--- src/rtl/lcd_pkg.sv ---
// Shared LCD character constants, character type and the hex streamer state encoding.
package lcd_pkg;

  typedef logic [7:0] lcd_char_t;

  localparam lcd_char_t LCD_CHR_ZERO       = 8'h30;
  localparam lcd_char_t LCD_CHR_SPACE      = 8'h20;
  localparam lcd_char_t LCD_CGRAM_HEX_BASE = 8'h81;
  localparam lcd_char_t LCD_ASCII_A        = 8'h41;

  typedef enum logic {
    IDLE = 1'b0,
    SEND = 1'b1
  } lcd_hex_state_e;

endpackage

--- src/rtl/lcd_nibble_map.sv ---
// Combinational hex nibble to LCD character code; blank forces a space glyph.
module lcd_nibble_map
  import lcd_pkg::*;
#(
  parameter int ALPHA_MODE = 0
) (
  input  logic [3:0] nibble,
  input  logic       blank,
  output lcd_char_t  code
);

  always_comb begin
    code = LCD_CHR_ZERO;
    if (blank) begin
      code = LCD_CHR_SPACE;
    end else if (nibble < 4'd10) begin
      code = LCD_CHR_ZERO + {4'h0, nibble};
    end else if (ALPHA_MODE != 0) begin
      code = LCD_ASCII_A + {4'h0, nibble} - 8'd10;
    end else begin
      code = LCD_CGRAM_HEX_BASE + {4'h0, nibble} - 8'd10;
    end
  end

endmodule

--- src/rtl/lcd_hex_streamer.sv ---
// Streams a NIBBLES-wide hex word as LCD character codes, MS nibble first.
// Optional leading-zero blanking is built when LCD_HEX_LZ_BLANK_EN is defined.
module lcd_hex_streamer
  import lcd_pkg::*;
#(
  parameter int NIBBLES    = 4,
  parameter int ALPHA_MODE = 0
) (
  input  logic                   clk,
  input  logic                   rst_n,
  input  logic                   in_valid,
  output logic                   in_ready,
  input  logic [4*NIBBLES-1:0]   in_data,
  output logic                   out_valid,
  input  logic                   out_ready,
  output logic [7:0]             out_code,
  output logic                   out_last,
  output logic                   busy
);

  localparam int IDX_W = (NIBBLES > 1) ? $clog2(NIBBLES) : 1;
  localparam logic [IDX_W-1:0] IDX_TOP = IDX_W'(NIBBLES - 1);
  localparam logic LAST_AT_ACCEPT = (NIBBLES == 1);

  lcd_hex_state_e        state_q, state_nxt;
  logic [4*NIBBLES-1:0]  word_p0, word_nxt;
  logic [IDX_W-1:0]      idx_p0, idx_nxt, idx_dec;
  logic                  vld_p0, vld_nxt;
  logic                  last_p0, last_nxt;
  lcd_char_t             code_p0, code_nxt;
  lcd_char_t             map_code;
  logic [3:0]            nib_sel;
  logic                  blank_sel;
  logic [4*NIBBLES-1:0]  word_shift;

  assign in_ready  = (state_q == IDLE);
  assign busy      = (state_q == SEND);
  assign out_valid = vld_p0;
  assign out_last  = last_p0;
  assign out_code  = code_p0;

  // Next-nibble select: top of the incoming word at accept, else the next lower stored nibble.
  assign idx_dec    = idx_p0 - 1'b1;
  assign word_shift = word_p0 >> {idx_dec, 2'b00};
  assign nib_sel    = (state_q == IDLE) ? in_data[4*NIBBLES-1 -: 4] : word_shift[3:0];

`ifdef LCD_HEX_LZ_BLANK_EN
  logic blank_p0, blank_nxt;

  // Blanking runs while nibbles stay zero and never touches the LS digit.
  always_comb begin
    if (state_q == IDLE) begin
      blank_sel = (NIBBLES > 1) && (nib_sel == 4'h0);
    end else begin
      blank_sel = blank_p0 && (nib_sel == 4'h0) && (idx_dec != '0);
    end
    blank_nxt = blank_p0;
    if ((state_q == IDLE && in_valid) ||
        (state_q == SEND && out_ready && !last_p0)) begin
      blank_nxt = blank_sel;
    end
  end

  always_ff @(posedge clk or negedge rst_n) begin
    if (!rst_n) begin
      blank_p0 <= 1'b0;
    end else begin
      blank_p0 <= blank_nxt;
    end
  end
`else
  assign blank_sel = 1'b0;
`endif

  lcd_nibble_map #(
    .ALPHA_MODE (ALPHA_MODE)
  ) u_map (
    .nibble (nib_sel),
    .blank  (blank_sel),
    .code   (map_code)
  );

  always_comb begin
    state_nxt = state_q;
    word_nxt  = word_p0;
    idx_nxt   = idx_p0;
    vld_nxt   = vld_p0;
    last_nxt  = last_p0;
    code_nxt  = code_p0;
    case (state_q)
      IDLE: begin
        if (in_valid) begin
          word_nxt  = in_data;
          idx_nxt   = IDX_TOP;
          vld_nxt   = 1'b1;
          last_nxt  = LAST_AT_ACCEPT;
          code_nxt  = map_code;
          state_nxt = SEND;
        end
      end
      SEND: begin
        if (out_ready) begin
          if (last_p0) begin
            vld_nxt   = 1'b0;
            last_nxt  = 1'b0;
            state_nxt = IDLE;
          end else begin
            idx_nxt  = idx_dec;
            code_nxt = map_code;
            last_nxt = (idx_dec == '0);
          end
        end
      end
      default: state_nxt = IDLE;
    endcase
  end

  always_ff @(posedge clk or negedge rst_n) begin
    if (!rst_n) begin
      state_q <= IDLE;
    end else begin
      state_q <= state_nxt;
    end
  end

  // Output stage: registered character, valid and last flag.
  always_ff @(posedge clk or negedge rst_n) begin
    if (!rst_n) begin
      word_p0 <= '0;
      idx_p0  <= '0;
      vld_p0  <= 1'b0;
      last_p0 <= 1'b0;
      code_p0 <= 8'h00;
    end else begin
      word_p0 <= word_nxt;
      idx_p0  <= idx_nxt;
      vld_p0  <= vld_nxt;
      last_p0 <= last_nxt;
      code_p0 <= code_nxt;
    end
  end

endmodule

--- config.mk ---
export PLATFORM = ihp-sg13g2
export DESIGN_NAME = lcd_hex_streamer
export DESIGN_NICKNAME = d
export VERILOG_FILES = /design/src/rtl/lcd_pkg.sv /design/src/rtl/lcd_nibble_map.sv /design/src/rtl/lcd_hex_streamer.sv
export SDC_FILE = /design/constraint.sdc
export NUM_CORES = 1
export LEC_CHECK = 0
export BUFFER_PORTS_ARGS = -buffer_cell sg13g2_buf_4
export CAP_MARGIN = 30
export CELL_PAD_IN_SITES_DETAIL_PLACEMENT = 1
export CELL_PAD_IN_SITES_GLOBAL_PLACEMENT = 2
export CORE_MARGIN = 18
export CORE_UTILIZATION = 34
export DETAILED_ROUTE_END_ITERATION = 16
export PLACE_DENSITY = 0.7
export SLEW_MARGIN = 20
export SYNTH_ARGS = -nofsm -noshare
export SYNTH_HDL_FRONTEND = slang
export SYNTH_SLANG_ARGS = --single-unit
--- constraint.sdc ---
create_clock -name clk -period 1.4 [get_ports clk]
set_input_delay 0.28 -clock clk [delete_from_list [all_inputs] [get_ports clk]]
set_output_delay 0.28 -clock clk [all_outputs]
set_load 0.05 [all_outputs]
# Word-level counts from Yosys, hierarchy flattened
# Cells that the tools add are included.
# totals
regBits,29
in_bits,20
out_inout_bits,12
word_cells,44
# op_classes
n_addsub,4
order_cmp,1
n_eq_ne,4
shifts,1
n_mux,22
bitwise,1
n_reduce_logical,5
# op_table
cell,n
2-to-1 mux 8 bit,4
one-hot mux 8 bit (2 select lines),1
>> shifter 16 x 4 -> 4 bit,1
2-to-1 mux 1 bit,9
"adder 8 x 4 -> 8 bit, first input constant",1
"subtractor 8 x 4 -> 8 bit, second input constant",1
"adder 6 x 4 -> 7 bit, first input constant",1
2-to-1 mux 2 bit,3
"!= test 2 bit, second input constant",3
one-hot mux 1 bit (2 select lines),3
AND reduction 3 bit,2
"less-than comparator 4 bit, second input constant",1
2-to-1 mux 4 bit,1
one-hot mux 2 bit (2 select lines),1
AND reduction 2 bit,2
logical NOT 2 bit,1
"!= test 2 x 1 -> 1 bit, second input constant",1
"subtractor 2 x 1 -> 2 bit, second input constant",1
NOT 1 bit,1

# Depth between registers and ports, before layout
# Gate-level depths: netlist of run 1.
# depth
depth_word,9
ltp_mapped,6
depth_no_buf,5

# Hierarchy
# A second synthesis of run 1 with hierarchy kept.
# unflattened
hier_cells,121
hier_area_um2,2585.3
# by_module_without_submodules
module,n_inst,cells_per_inst,area_each_um2,seq_area_each_um2
lcd_hex_streamer,1,103,2418.4,1420.7
lcd_nibble_map,1,18,166.9,0.0

# Least setup slack after synthesis of run 1
# Ideal clock, no wire load.
# synth_timing
kind,reg-to-reg
from,register state_q (netlist: busy)
to,register code_p0[0] (netlist: out_code[0])
setup_ns,0.128
t_arrival_ns,1.019
t_required_ns,1.272
path_slack_ns,0.253
path_stages_with_launch,6
path_buffers,0
period_less_slack_ns,1.147
path_cell_list,dfrbpq_1 > inv_2 > nor4_2 > nor4_1 > xnor2_1 > o21ai_1
# synth_via
elab_cells_between_ends,15
classes_between,3 x add/sub; 1 x order compare; 3 x eq/ne; 6 x mux; 1 x bitwise; 1 x reduce/logical
# synth_lines
element,line_no,rtl
"start, declared",lcd_hex_streamer.sv:25,"lcd_hex_state_e state_q, state_nxt;"
"start signal, assigned",lcd_hex_streamer.sv:122,state_q <= state_nxt;
NOT 1 bit (no line) (*),--,
via in_ready,lcd_hex_streamer.sv:12,"output logic in_ready,"
!= test 2 bit (no line),--,
AND reduction 3 bit (no line),--,
"end signal, assigned",lcd_hex_streamer.sv:139,code_p0 <= code_nxt;
"end, declared",lcd_hex_streamer.sv:30,"lcd_char_t code_p0, code_nxt;"
# The timed path passes the listed nets; every way through them passes the cells marked *. The select of a mux whose other input is x is not followed.
# A chain may end at the register's enable or synchronous reset.

# Final worst setup path of run 1
# layout_timing
from,register idx_p0[1]
to,register code_p0[1] (netlist: out_code[1])
# layout_via
elab_chain_cells,9
elab_cells_between_ends,12
classes_between,4 x add/sub; 1 x order compare; 1 x shift; 6 x mux
# layout_lines
element,line_no,rtl
"start, declared",lcd_hex_streamer.sv:27,"logic [IDX_W-1:0] idx_p0, idx_nxt, idx_dec;"
"start signal, assigned",lcd_hex_streamer.sv:136,idx_p0 <= idx_nxt;
subtractor 2 x 1 -> 2 bit (*),lcd_hex_streamer.sv:43,assign idx_dec = idx_p0 - 1'b1;
>> shifter 16 x 4 -> 4 bit (*),lcd_hex_streamer.sv:44,"assign word_shift = word_p0 >> {idx_dec, 2'b00};"
2-to-1 mux 4 bit (*),lcd_hex_streamer.sv:45,assign nib_sel = (state_q == IDLE) ? in_data[4*NIBBLES-1 -: 4] : word_shift[3:0];
adder 8 x 4 -> 8 bit,lcd_nibble_map.sv:21,"code = LCD_CGRAM_HEX_BASE + {4'h0, nibble} - 8'd10;"
subtractor 8 x 4 -> 8 bit,lcd_nibble_map.sv:21,
2-to-1 mux 8 bit (*),lcd_nibble_map.sv:16,end else if (nibble < 4'd10) begin
2-to-1 mux 8 bit,lcd_hex_streamer.sv:103,if (last_p0) begin
2-to-1 mux 8 bit,lcd_hex_streamer.sv:102,if (out_ready) begin
one-hot mux 8 bit (2 select lines) (*),lcd_hex_streamer.sv:90,case (state_q)
# Mark *: on every way between the ends. The rest lies on a longest branch, timed or not. The select of a mux whose other input is x is not followed.

==> flow_metrics.env, run 1 <==
export IMPL_drive_gt1_share_pct=29.63
export IMPL_grt_usage_pct=4.658
export IMPL_gp_congestion=0.4878
export IMPL_synth_distinct_cells=32
export IMPL_worst_pin_slew_ns=0.2820
export IMPL_setup_worst_path_class="reg2reg"
export IMPL_seq_power_share_pct=49.9
export IMPL_final_setup_skew_ns=0.005188
export IMPL_leakagePower_nw=261.1
export IMPL_path_max_fanout=8
export IMPL_status="completed"
export IMPL_initial_utilization_pct=35.58
export IMPL_cts_resized=0
export IMPL_cts_sinks=27
export IMPL_crit_path_end_kind="flop"
export IMPL_netSwitchingFraction_pct=30.51
export IMPL_clock_path_buffers=2
export IMPL_num_rows=22
export IMPL_drc=0
export IMPL_synth_comb_area_leader="multiplexers"
export IMPL_min_path_type="in2reg"
export IMPL_r2r_start="idx_p0[1]$_DFFE_PN0P_"
export IMPL_first_global_vias=1184
export IMPL_fp_coreArea_mm2=0.007145
export IMPL_htree_levels=2
export IMPL_cts_hold_fix_buffers=0
export IMPL_fmax_mhz=783.2
export IMPL_rsz0062_at_grt="no"
export IMPL_yosysSeqAreaShare_pct=52.04
export IMPL_io_pins=32
export IMPL_setup_tns_ns=0
export IMPL_power_switching_w=0.001062
export IMPL_pwr_share_comb_pct=41.7
export IMPL_yosys_warnings=1
export IMPL_p_clk_share_pct=8.4
export IMPL_synthToLayoutAreaGrowth_pct=19.99
export IMPL_drt_iter0_drc=32
export IMPL_globalRoute_totalOverflow=0
export IMPL_clock_latency_ns=0.20
export IMPL_synth_xor_area_share_pct=0.5710
export IMPL_peakVddDrop_v=0.005709
export IMPL_antenna_found_initial=0
export IMPL_startpoint="idx_p0[1]$_DFFE_PN0P_"
export IMPL_die_area_mm2=0.01500
export IMPL_synth_area_mm2=0.002542
export IMPL_min_period_over_period_pct=91.20
export IMPL_synth_area_per_cell_um2=21.18
export IMPL_clk_transition_reported_paths_ns=0.05
export IMPL_intPower_w=0.002419
export IMPL_syn_inst=120
export IMPL_power_density_mw_per_mm2=1142
export IMPL_grt_pass1_wl_um=7840
export IMPL_slew_viol_final=0
export IMPL_yosys_area_share_simple_pct=15.20
export IMPL_first_pass_iters=4
export IMPL_synth_compound_area_share_pct=6.921
export IMPL_dpl_hpwl_um=3949
export IMPL_antenna_cells=0
export IMPL_slew_headroom_pct=88.75
export IMPL_mostFrequentLayoutCell="buf_4"
export IMPL_nWellTaps=0
export IMPL_period_minus_slack_ns=1.277
export IMPL_dieWidth_um=122.5
export IMPL_via_per_inst=6.222
export IMPL_syn_num_nets=140
export IMPL_clock_root_buffer="buf_4"
export IMPL_io_buffer_count=30
export IMPL_fin_nets=183
export IMPL_setup_viol=0
export IMPL_synth_mux_area_fraction_pct=20.41
export IMPL_dr_total_vias=1008
export IMPL_ant_nets=0
export IMPL_synth_seq_cells=27
export IMPL_routed_wire_length_per_instance_um=29.23
export IMPL_final_cell_mix="35 x buf_4, 27 x dfrbpq_1, 21 x mux2_1"
export IMPL_p_total_w=0.003482
export IMPL_hold_viol=0
export IMPL_wirelength_um=4736
export IMPL_drv_cap=0
export IMPL_startpoint_type="flop"
export IMPL_fanout_violations=0
export IMPL_cp_arrival_ns=1.36
export IMPL_hold_start="in_data[8]"
export IMPL_cts_buffers_inserted=5
export IMPL_worstPathRequired_ns=1.49
export IMPL_postCtsSetupRepairBufs=0
export IMPL_cts_tree="done"
export IMPL_die_height_um=122.5
export IMPL_grt_max_degree=9
export IMPL_fin_util_pct=42.69
==> flip-flops by register name, indices dropped and copies added, names as in the netlist <==
name,cells
out_valid,1
out_last,1
idx_p0,2
out_code,6
busy,1
word_p0,16
==> power by group through the flow <==
stage          logic, W  registers (W)  clock network [W]
6_report        0.00145        0.00174           0.000294
5_1_grt         0.00159        0.00178           0.000333
4_1_cts         0.00147        0.00175           0.000304
3_5_place_dp    0.00146        0.00177                  0
3_3_place_gp    0.00144        0.00176                  0
2_1_floorplan  0.000991        0.00186                  0
==> synthesized netlist by cell type (all sizes together) <==
| master | n | area, µm² |
|---|---|---|
| nand2 | 8 | 58.06 |
| o21ai | 7 | 63.50 |
| or2 | 2 | 18.14 |
| nor2b | 4 | 39.92 |
| a21oi | 5 | 50.80 |
| nor2 | 4 | 29.03 |
| mux4 | 1 | 38.10 |
| buf | 6 | 92.53 |
| dfrbpq | 27 | 1323 |
| and2 | 3 | 27.22 |
| tielo | 1 | 7.258 |
| or3 | 1 | 12.70 |
| xnor2 | 1 | 14.52 |
| and3 | 2 | 25.40 |
| nand4 | 2 | 21.77 |
| nor4 | 4 | 76.20 |
| inv | 4 | 23.59 |
| nand2b | 4 | 36.29 |
| nor3 | 3 | 41.73 |
| a221oi | 1 | 14.52 |
| mux2 | 26 | 480.8 |
| a21o | 2 | 25.40 |
| a22oi | 2 | 21.70 |
==> layer usage <==
metal,wire length (µm),GRT usage (%)
Metal5,0,0
Metal4,114,0.2778
Metal3,2209,7.744
Metal2,2412,11.05
==> cells by family (layout without fill, tap and decap cells) <==
group	Yosys count	after routing
AO/OA/AOI/OAI	17	17
XOR/XNOR	1	1
buffers and inverters	10	52
flip-flops	27	27
multiplexers	27	27
other	1	1
AND/OR/NAND/NOR	37	37
==> path summary, 6_finish.rpt <==
kind                                      endpoint  slack, ns  depth (start not counted)
max                        out_code[1]$_DFFE_PN0P_       0.12                          6
min                         word_p0[8]$_DFFE_PN0P_       0.27                          2
max reg2reg                out_code[1]$_DFFE_PN0P_       0.12                          6
min reg2reg                out_code[0]$_DFFE_PN0P_       0.29                          2
max in group asynchronous  word_p0[10]$_DFFE_PN0P_       0.85                          2
min in group asynchronous   word_p0[4]$_DFFE_PN0P_       0.28                          1
==> critical path: stages (launching register included) <==
cell and delay, ns:
dfrbpq_1 0.29, buf_1 0.19, mux2_2 0.23, a22oi_1 0.09, o21ai_1 0.12, nor4_2 0.14
or3_1 0.11
==> final cells by class <==
class                      count  area [µm²]
fill                         475        4095
clock buffer                   5       72.58
multi-input combinational     82        1096
inverter                       4       23.59
timing repair buffer          42       522.5
tie                            1       7.258
clock inverter                 1       5.443
sequential                    27        1323
==> through the flow <==
stage               area (µm²)  setup slack, ns  cells  hold slack (ns)
floorplan                 2542           0.2527    120           0.2986
global placement          2972           0.1397    156           0.2786
detailed placement        2972           0.1168    156           0.2865
CTS                       3050           0.1165    162           0.2646
global route              3050         0.006852    162           0.2563
finish                    3050           0.1233    162           0.2701
(Power assumes the default switching activity.)
==> run 2, diff against run 1 <==
SYNTH_HIERARCHICAL = 1   (was not set)
==> run 2 against run 1 <==
Combinational power shrank 3%. Utilization rose by 2.2 points. Design area rose by 6.4%. Register-to-register slack lost 0.02 ns. Non-clock buffer count is the same. Fmax fell by 1.6%. Critical path depth up 2. Sequential share of layout area rose by 0.48 points.
==> flow_metrics.env, run 2 <==
export IMPL_fillCellCount=485
export IMPL_startpoint_type="flop"
export IMPL_globalRoute_totalOverflow=0
export IMPL_synth_ff_type="dfrbpq_1"
export IMPL_die_area_mm2=0.01518
export IMPL_fanout_violations=0
export IMPL_yosys_area_top_type_share_pct=54.95
export IMPL_mostFrequentLayoutCell="buf_4"
export IMPL_drc=0
export IMPL_fp_coreArea_mm2=0.007225
export IMPL_cts_sinks=29
export IMPL_yosysMostFrequentCell="mux2_1"
export IMPL_slew_headroom_pct=90.18
export IMPL_min_period_over_period_pct=92.64
export IMPL_min_path_type="in2reg"
export IMPL_period_minus_slack_ns=1.297
export IMPL_synth_distinct_cells=24
export IMPL_dr_total_vias=970
export IMPL_final_setup_skew_ns=0.004490
export IMPL_leakagePower_nw=255.2
export IMPL_via_per_inst=5.480
export IMPL_grt_max_degree=9
export IMPL_hold_ws_ns=0.2503
export IMPL_cp_arrival_ns=1.40
export IMPL_nWellTaps=0
export IMPL_clock_path_buffers=2
export IMPL_intPower_w=0.002678
export IMPL_regMostFlops="word_p0"
export IMPL_p_total_w=0.003685
export IMPL_status="completed"
export IMPL_synth_area_per_cell_um2=21.37
export IMPL_first_pass_iters=4
export IMPL_synthToLayoutAreaGrowth_pct=25.47
export IMPL_yosys_warnings=4
export IMPL_synth_area_mm2=0.002586
export IMPL_largest_reg_flops=16
export IMPL_yosysSeqAreaShare_pct=54.95
export IMPL_ant_nets=0
export IMPL_hold_viol=0
export IMPL_drive_gt1_share_pct=25.99
export IMPL_wirelength_um=4521
export IMPL_htree_levels=3
export IMPL_final_cell_mix="41 x buf_4, 34 x mux2_1, 28 x dfrbpq_1"
export IMPL_dieWidth_um=123.2
export IMPL_power_switching_w=0.001007
export IMPL_setup_tns_ns=0
export IMPL_fmax_mhz=771.0
export IMPL_cts_buffers_inserted=9
export IMPL_drt_iter0_drc=54
export IMPL_synthTopCellsByArea="dfrbpq_1 55%, mux2_1 24%, nor2b_1 2.5%"
export IMPL_antenna_found_initial=0
export IMPL_setup_worst_path_class="reg2reg"
export IMPL_pwr_share_comb_pct=38.2
export IMPL_yosys_top_cells_count="34 x mux2_1, 29 x dfrbpq_1, 10 x inv_1, 7 x nor2b_1, 6 x o21ai_1"
export IMPL_yosys_area_top_type="dfrbpq_1"
export IMPL_rsz0062_at_grt="no"
export IMPL_clk_transition_reported_paths_ns=0.04
export IMPL_io_buffer_count=31
export IMPL_synth_seq_cells=29
export IMPL_io_pins=32
export IMPL_clock_latency_ns=0.22
export IMPL_seq_power_share_pct=48.8
export IMPL_gp_congestion=0.4870
export IMPL_grt_pass1_wl_um=7315
export IMPL_setup_viol=0
export IMPL_fin_nets=192
export IMPL_grt_usage_pct=4.546
export IMPL_worstPathRequired_ns=1.50
export IMPL_antenna_cells=0
export IMPL_power_density_mw_per_mm2=1136
export IMPL_num_rows=22
export IMPL_crit_path_end_kind="flop"
export IMPL_dpl_hpwl_um=3666
export IMPL_initial_utilization_pct=35.79
export IMPL_cts_tree="done"
export IMPL_peakVddDrop_v=0.004719
export IMPL_drv_cap=0
export IMPL_clock_root_buffer="buf_4"
export IMPL_cts_hold_fix_buffers=0
export IMPL_p_clk_share_pct=12.9
export IMPL_netSwitchingFraction_pct=27.33
export IMPL_path_max_fanout=6
export IMPL_slew_viol_final=0
export IMPL_die_height_um=123.2
export IMPL_routed_wire_length_per_instance_um=25.54
export IMPL_syn_inst=121
export IMPL_worst_pin_slew_ns=0.2461
export IMPL_first_global_vias=1165
run 2: cell count changes after synthesis, moves of 3 or more:
cell	delta
a21oi_1	-3
nand2_1	-4
mux2_1	+13
nor4_2	-3
mux2_2	-5
nor2b_1	+4
a22oi_1	+3
inv_1	+7
nand2b_1	-3
run 2: routing by layer:
metal	share of wire, %	track usage, %	up-vias	wire, µm
Metal1	-	-	537	-
Metal2	54	11.37	429	2451
Metal3	45	7.320	4	2024
Metal4	1.0	0	0	45
Metal5	0	0	-	0
run 2: cells by family after synthesis:
| group | share of synthesized area, % |
|---|---|
| buffers and inverters | 5.474 |
| and+or+nand+nor | 8.492 |
| AOI/OAI and AO/OA | 6.098 |
| xor gates and xnor gates | 0.5614 |
| DFF | 54.95 |
| other | 0.5614 |
| muxes | 23.86 |
run 2: repair_timing:
item	in CTS	in global routing
setup buffers	0	1
gates resized for setup	0	1
setup endpoints to repair	0	2
run 2: path summary, 6_finish.rpt:
path,start,endpoint,slack [ns],cells past startpoint
max in group asynchronous,rst_n,out_code[0]$_DFFE_PN0P_,0.84,2
worst min register to register,busy$_DFF_PN0_,out_valid$_DFFE_PN0P_,0.31,1
worst max register to register,idx_p0[0]$_DFFE_PN0P_,out_code[1]$_DFFE_PN0P_,0.10,8
worst max-delay path,idx_p0[0]$_DFFE_PN0P_,out_code[1]$_DFFE_PN0P_,0.10,8
worst min-delay path,in_data[1],word_p0[1]$_DFFE_PN0P_,0.25,2
min in group asynchronous,rst_n,word_p0[10]$_DFFE_PN0P_,0.28,1
run 2: final cells by class:
| class | instances | area (µm²) | share of cell area [%] |
|---|---|---|---|
| clock buffers | 13 | 159.7 | 4.922 |
| flip-flops and latches | 29 | 1422 | 43.85 |
| multi-input cells | 74 | 1009 | 31.10 |
| clock inverters | 3 | 16.33 | 0.5034 |
| tie cells | 6 | 43.55 | 1.342 |
| inverters | 10 | 54.43 | 1.678 |
| repair buffers | 42 | 538.9 | 16.61 |
run 2: stage by stage:
stage / area, µm² / cells / setup WS (ns) / util (%)
2_1_floorplan: 2616 / 125 / 0.07934 / -
3_3_place_gp: 3055 / 160 / 0.1127 / 42.29
3_5_place_dp: 3055 / 160 / 0.07735 / 42.29
4_1_cts: 3231 / 176 / 0.06876 / 44.73
5_1_grt: 3244 / 177 / 0.007409 / 44.90
6_report: 3244 / 177 / 0.1031 / 44.90
run 2: power groups by stage:
stage          combinational, W  sequential [W]  clock, W
6_report                0.00141         0.00180  0.000476
5_1_grt                 0.00154         0.00184  0.000533
4_1_cts                 0.00142         0.00181  0.000488
3_5_place_dp            0.00141         0.00182         0
3_3_place_gp            0.00138         0.00181         0
2_1_floorplan          0.000916         0.00195         0
run 2: critical path, cell delays in order, from the launching register on:
cell      delay [ns]
dfrbpq_1        0.22
buf_4           0.14
mux2_1          0.17
a22oi_1         0.09
o21ai_1         0.09
nand2b_2        0.14
mux2_1          0.14
nor2b_1         0.10
mux2_1          0.09
==> run 3, diff against run 2 <==
CORE_UTILIZATION = 38   (was 34)
PLACE_DENSITY = 0.77   (was 0.7)
==> run 3 against run 2 <==
Clock skew up 0.0014 ns. Largest cell class unchanged. Critical path depth is the same. Hold slack lost 0.0054 ns. Sequential cell count did not move. Sequential power hardly changed. Die area is 7.5% lower. Worst setup slack worse by 0.020 ns.
==> flow_metrics.env, run 3 (synthesis gave the netlist of run 2 again) <==
export IMPL_drt_iter0_drc=59
export IMPL_fmax_mhz=759.2
export IMPL_dpl_hpwl_um=3742
export IMPL_antenna_found_initial=0
export IMPL_timing_hold_worst_endpoint="word_p0[4]$_DFFE_PN0P_"
export IMPL_netSwitchingFraction_pct=27.83
export IMPL_cp_arrival_ns=1.42
export IMPL_critPathMaxStageDelay_ns=0.24
export IMPL_fillCellCount=420
export IMPL_pwr_share_comb_pct=38.5
export IMPL_worstReg2RegEnd="out_code[0]$_DFFE_PN0P_"
export IMPL_die_area_mm2=0.01404
export IMPL_p_clk_share_pct=13.0
export IMPL_hold_ws_ns=0.2450
export IMPL_metal4_length_um=68
export IMPL_cts_buffers_inserted=9
export IMPL_hold_start="in_data[4]"
export IMPL_first_pass_iters=4
export IMPL_io_pins=32
export IMPL_slew_viol_final=0
export IMPL_final_cell_mix="40 x buf_4, 34 x mux2_1, 28 x dfrbpq_1"
export IMPL_power_density_mw_per_mm2=1147
export IMPL_first_global_vias=1153
export IMPL_largest_reg_flops=16
export IMPL_period_minus_slack_ns=1.317
export IMPL_fin_nets=193
export IMPL_via_per_inst=5.635
export IMPL_intPower_w=0.002699
export IMPL_peakVddDrop_v=0.009490
export IMPL_fp_coreArea_mm2=0.006516
export IMPL_whs_path_depth=2
export IMPL_htree_levels=3
export IMPL_die_height_um=118.5
export IMPL_path_max_fanout=8
export IMPL_dr_total_vias=1003
export IMPL_nWellTaps=0
export IMPL_antenna_cells=0
export IMPL_mostFrequentLayoutCell="buf_4"
export IMPL_synthToLayoutAreaGrowth_pct=26.11
export IMPL_hold_viol=0
export IMPL_io_buffer_count=31
export IMPL_power_switching_w=0.001041
export IMPL_crit_path_end_kind="flop"
export IMPL_r2r_start="idx_p0[0]$_DFFE_PN0P_"
export IMPL_setup_worst_path_class="reg2reg"
export IMPL_gp_congestion=0.4752
export IMPL_ant_nets=0
export IMPL_regMostFlops="word_p0"
export IMPL_grt_usage_pct=5.186
export IMPL_seq_power_share_pct=48.5
export IMPL_worst_pin_slew_ns=0.2366
export IMPL_slew_headroom_pct=90.56
export IMPL_wirelength_um=4720
export IMPL_cts_sinks=29
export IMPL_leakagePower_nw=211.8
export IMPL_wirelength_metal2_um=2623
export IMPL_status="completed"
export IMPL_worst_slack_ns=0.08278
export IMPL_drc=0
export IMPL_routed_wire_length_per_instance_um=26.52
export IMPL_startpoint_type="flop"
export IMPL_dieWidth_um=118.5
export IMPL_critPathSlowestCell="dfrbpq_1"
export IMPL_clock_latency_ns=0.22
export IMPL_routed_wl_metal3_um=2029
export IMPL_worstPathRequired_ns=1.50
export IMPL_crit_path_cell_trace="buf_8, mux2_1, a22oi_1, o21ai_1, o21ai_1, xor2_1, nor2_1, mux2_1"
export IMPL_min_period_over_period_pct=94.09
export IMPL_reg2reg_slack_ns=0.08
export IMPL_fanout_violations=0
export IMPL_setup_tns_ns=0
export IMPL_final_setup_skew_ns=0.005903
export IMPL_setup_viol=0
export IMPL_drv_cap=0
export IMPL_place_worst_setup_slack_ns=0.1093
export IMPL_cts_hold_fix_buffers=0
export IMPL_globalRoute_totalOverflow=0
export IMPL_clk_transition_reported_paths_ns=0.04
export IMPL_cts_tree="done"
export IMPL_initial_utilization_pct=39.68
export IMPL_min_path_type="in2reg"
export IMPL_rr_worst_depth=8
export IMPL_drive_gt1_share_pct=25.84
export IMPL_grt_max_degree=9
export IMPL_grt_pass1_wl_um=7459
export IMPL_clock_path_buffers=2
export IMPL_clock_root_buffer="buf_4"
export IMPL_num_rows=21
## run 3: cell count changes in the layout (fill, tap and decap cells not counted), sizes merged
cell	delta
buf	+1
## run 3: timing repair
action	in CTS	in global routing
setup buffers	0	1
setup endpoints to repair	0	1
resized for setup	0	0
## run 3: metal layers
metal | global-route usage (%) | share of wire [%]
Metal4 | 0.1360 | 1.4
Metal2 | 13.97 | 56
Metal3 | 7.478 | 43
Metal5 | 0 | 0
## run 3: worst max-delay path by stage
| stage | end | cells after the start | start | slack (ns) |
|---|---|---|---|---|
| 2_1_floorplan | out_code[1]$_DFFE_PN0P_ | 8 | busy$_DFF_PN0_ | 0.08 |
| 3_3_place_gp | out_code[1]$_DFFE_PN0P_ | 8 | idx_p0[0]$_DFFE_PN0P_ | 0.14 |
| 3_5_place_dp | out_code[1]$_DFFE_PN0P_ | 8 | idx_p0[0]$_DFFE_PN0P_ | 0.11 |
| 4_1_cts | out_code[1]$_DFFE_PN0P_ | 8 | idx_p0[0]$_DFFE_PN0P_ | 0.08 |
| 5_1_grt | out_code[0]$_DFFE_PN0P_ | 8 | idx_p0[0]$_DFFE_PN0P_ | -0.01 |
| 6_report | out_code[0]$_DFFE_PN0P_ | 8 | idx_p0[0]$_DFFE_PN0P_ | 0.08 |
## run 3: cell type report
type                            count  area [µm²]  area share (%)
Multi-Input combinational cell     74        1009           30.94
Sequential cell                    29        1422           43.63
Clock inverter                      3       16.33          0.5008
Tie cell                            6       43.55           1.336
Timing Repair Buffer               43       555.2           17.03
Clock buffer                       13       159.7           4.897
Inverter                           10       54.43           1.669
## run 3: worst max-delay path: cells and delay by family (launching register included)
family | cells | cell delay (ns)
AO/OA/AOI/OAI | 3 | 0.38
XOR/XNOR | 1 | 0.14
buffers and inverters | 1 | 0.11
flip-flops | 1 | 0.24
multiplexers | 2 | 0.28
AND/OR/NAND/NOR | 1 | 0.04
## run 3: power by group through the flow
stage	clock network [W]	logic [W]	registers (W)
floorplan	0	0.000916	0.00195
global placement	0	0.00140	0.00182
detailed placement	0	0.00144	0.00183
CTS	0.000501	0.00144	0.00182
global route	0.000545	0.00157	0.00185
finish	0.000486	0.00144	0.00181
## run 3: stage by stage
stage / power, W / instances / instance area (µm²) / util, %
after floorplan: 0.002867 / 125 / 2616 / -
after global placement: 0.003219 / 161 / 3077 / 47.23
after detailed placement: 0.003272 / 161 / 3077 / 47.23
after CTS: 0.003768 / 177 / 3253 / 49.93
after global routing: 0.003962 / 178 / 3260 / 50.04
final: 0.003739 / 178 / 3260 / 50.04
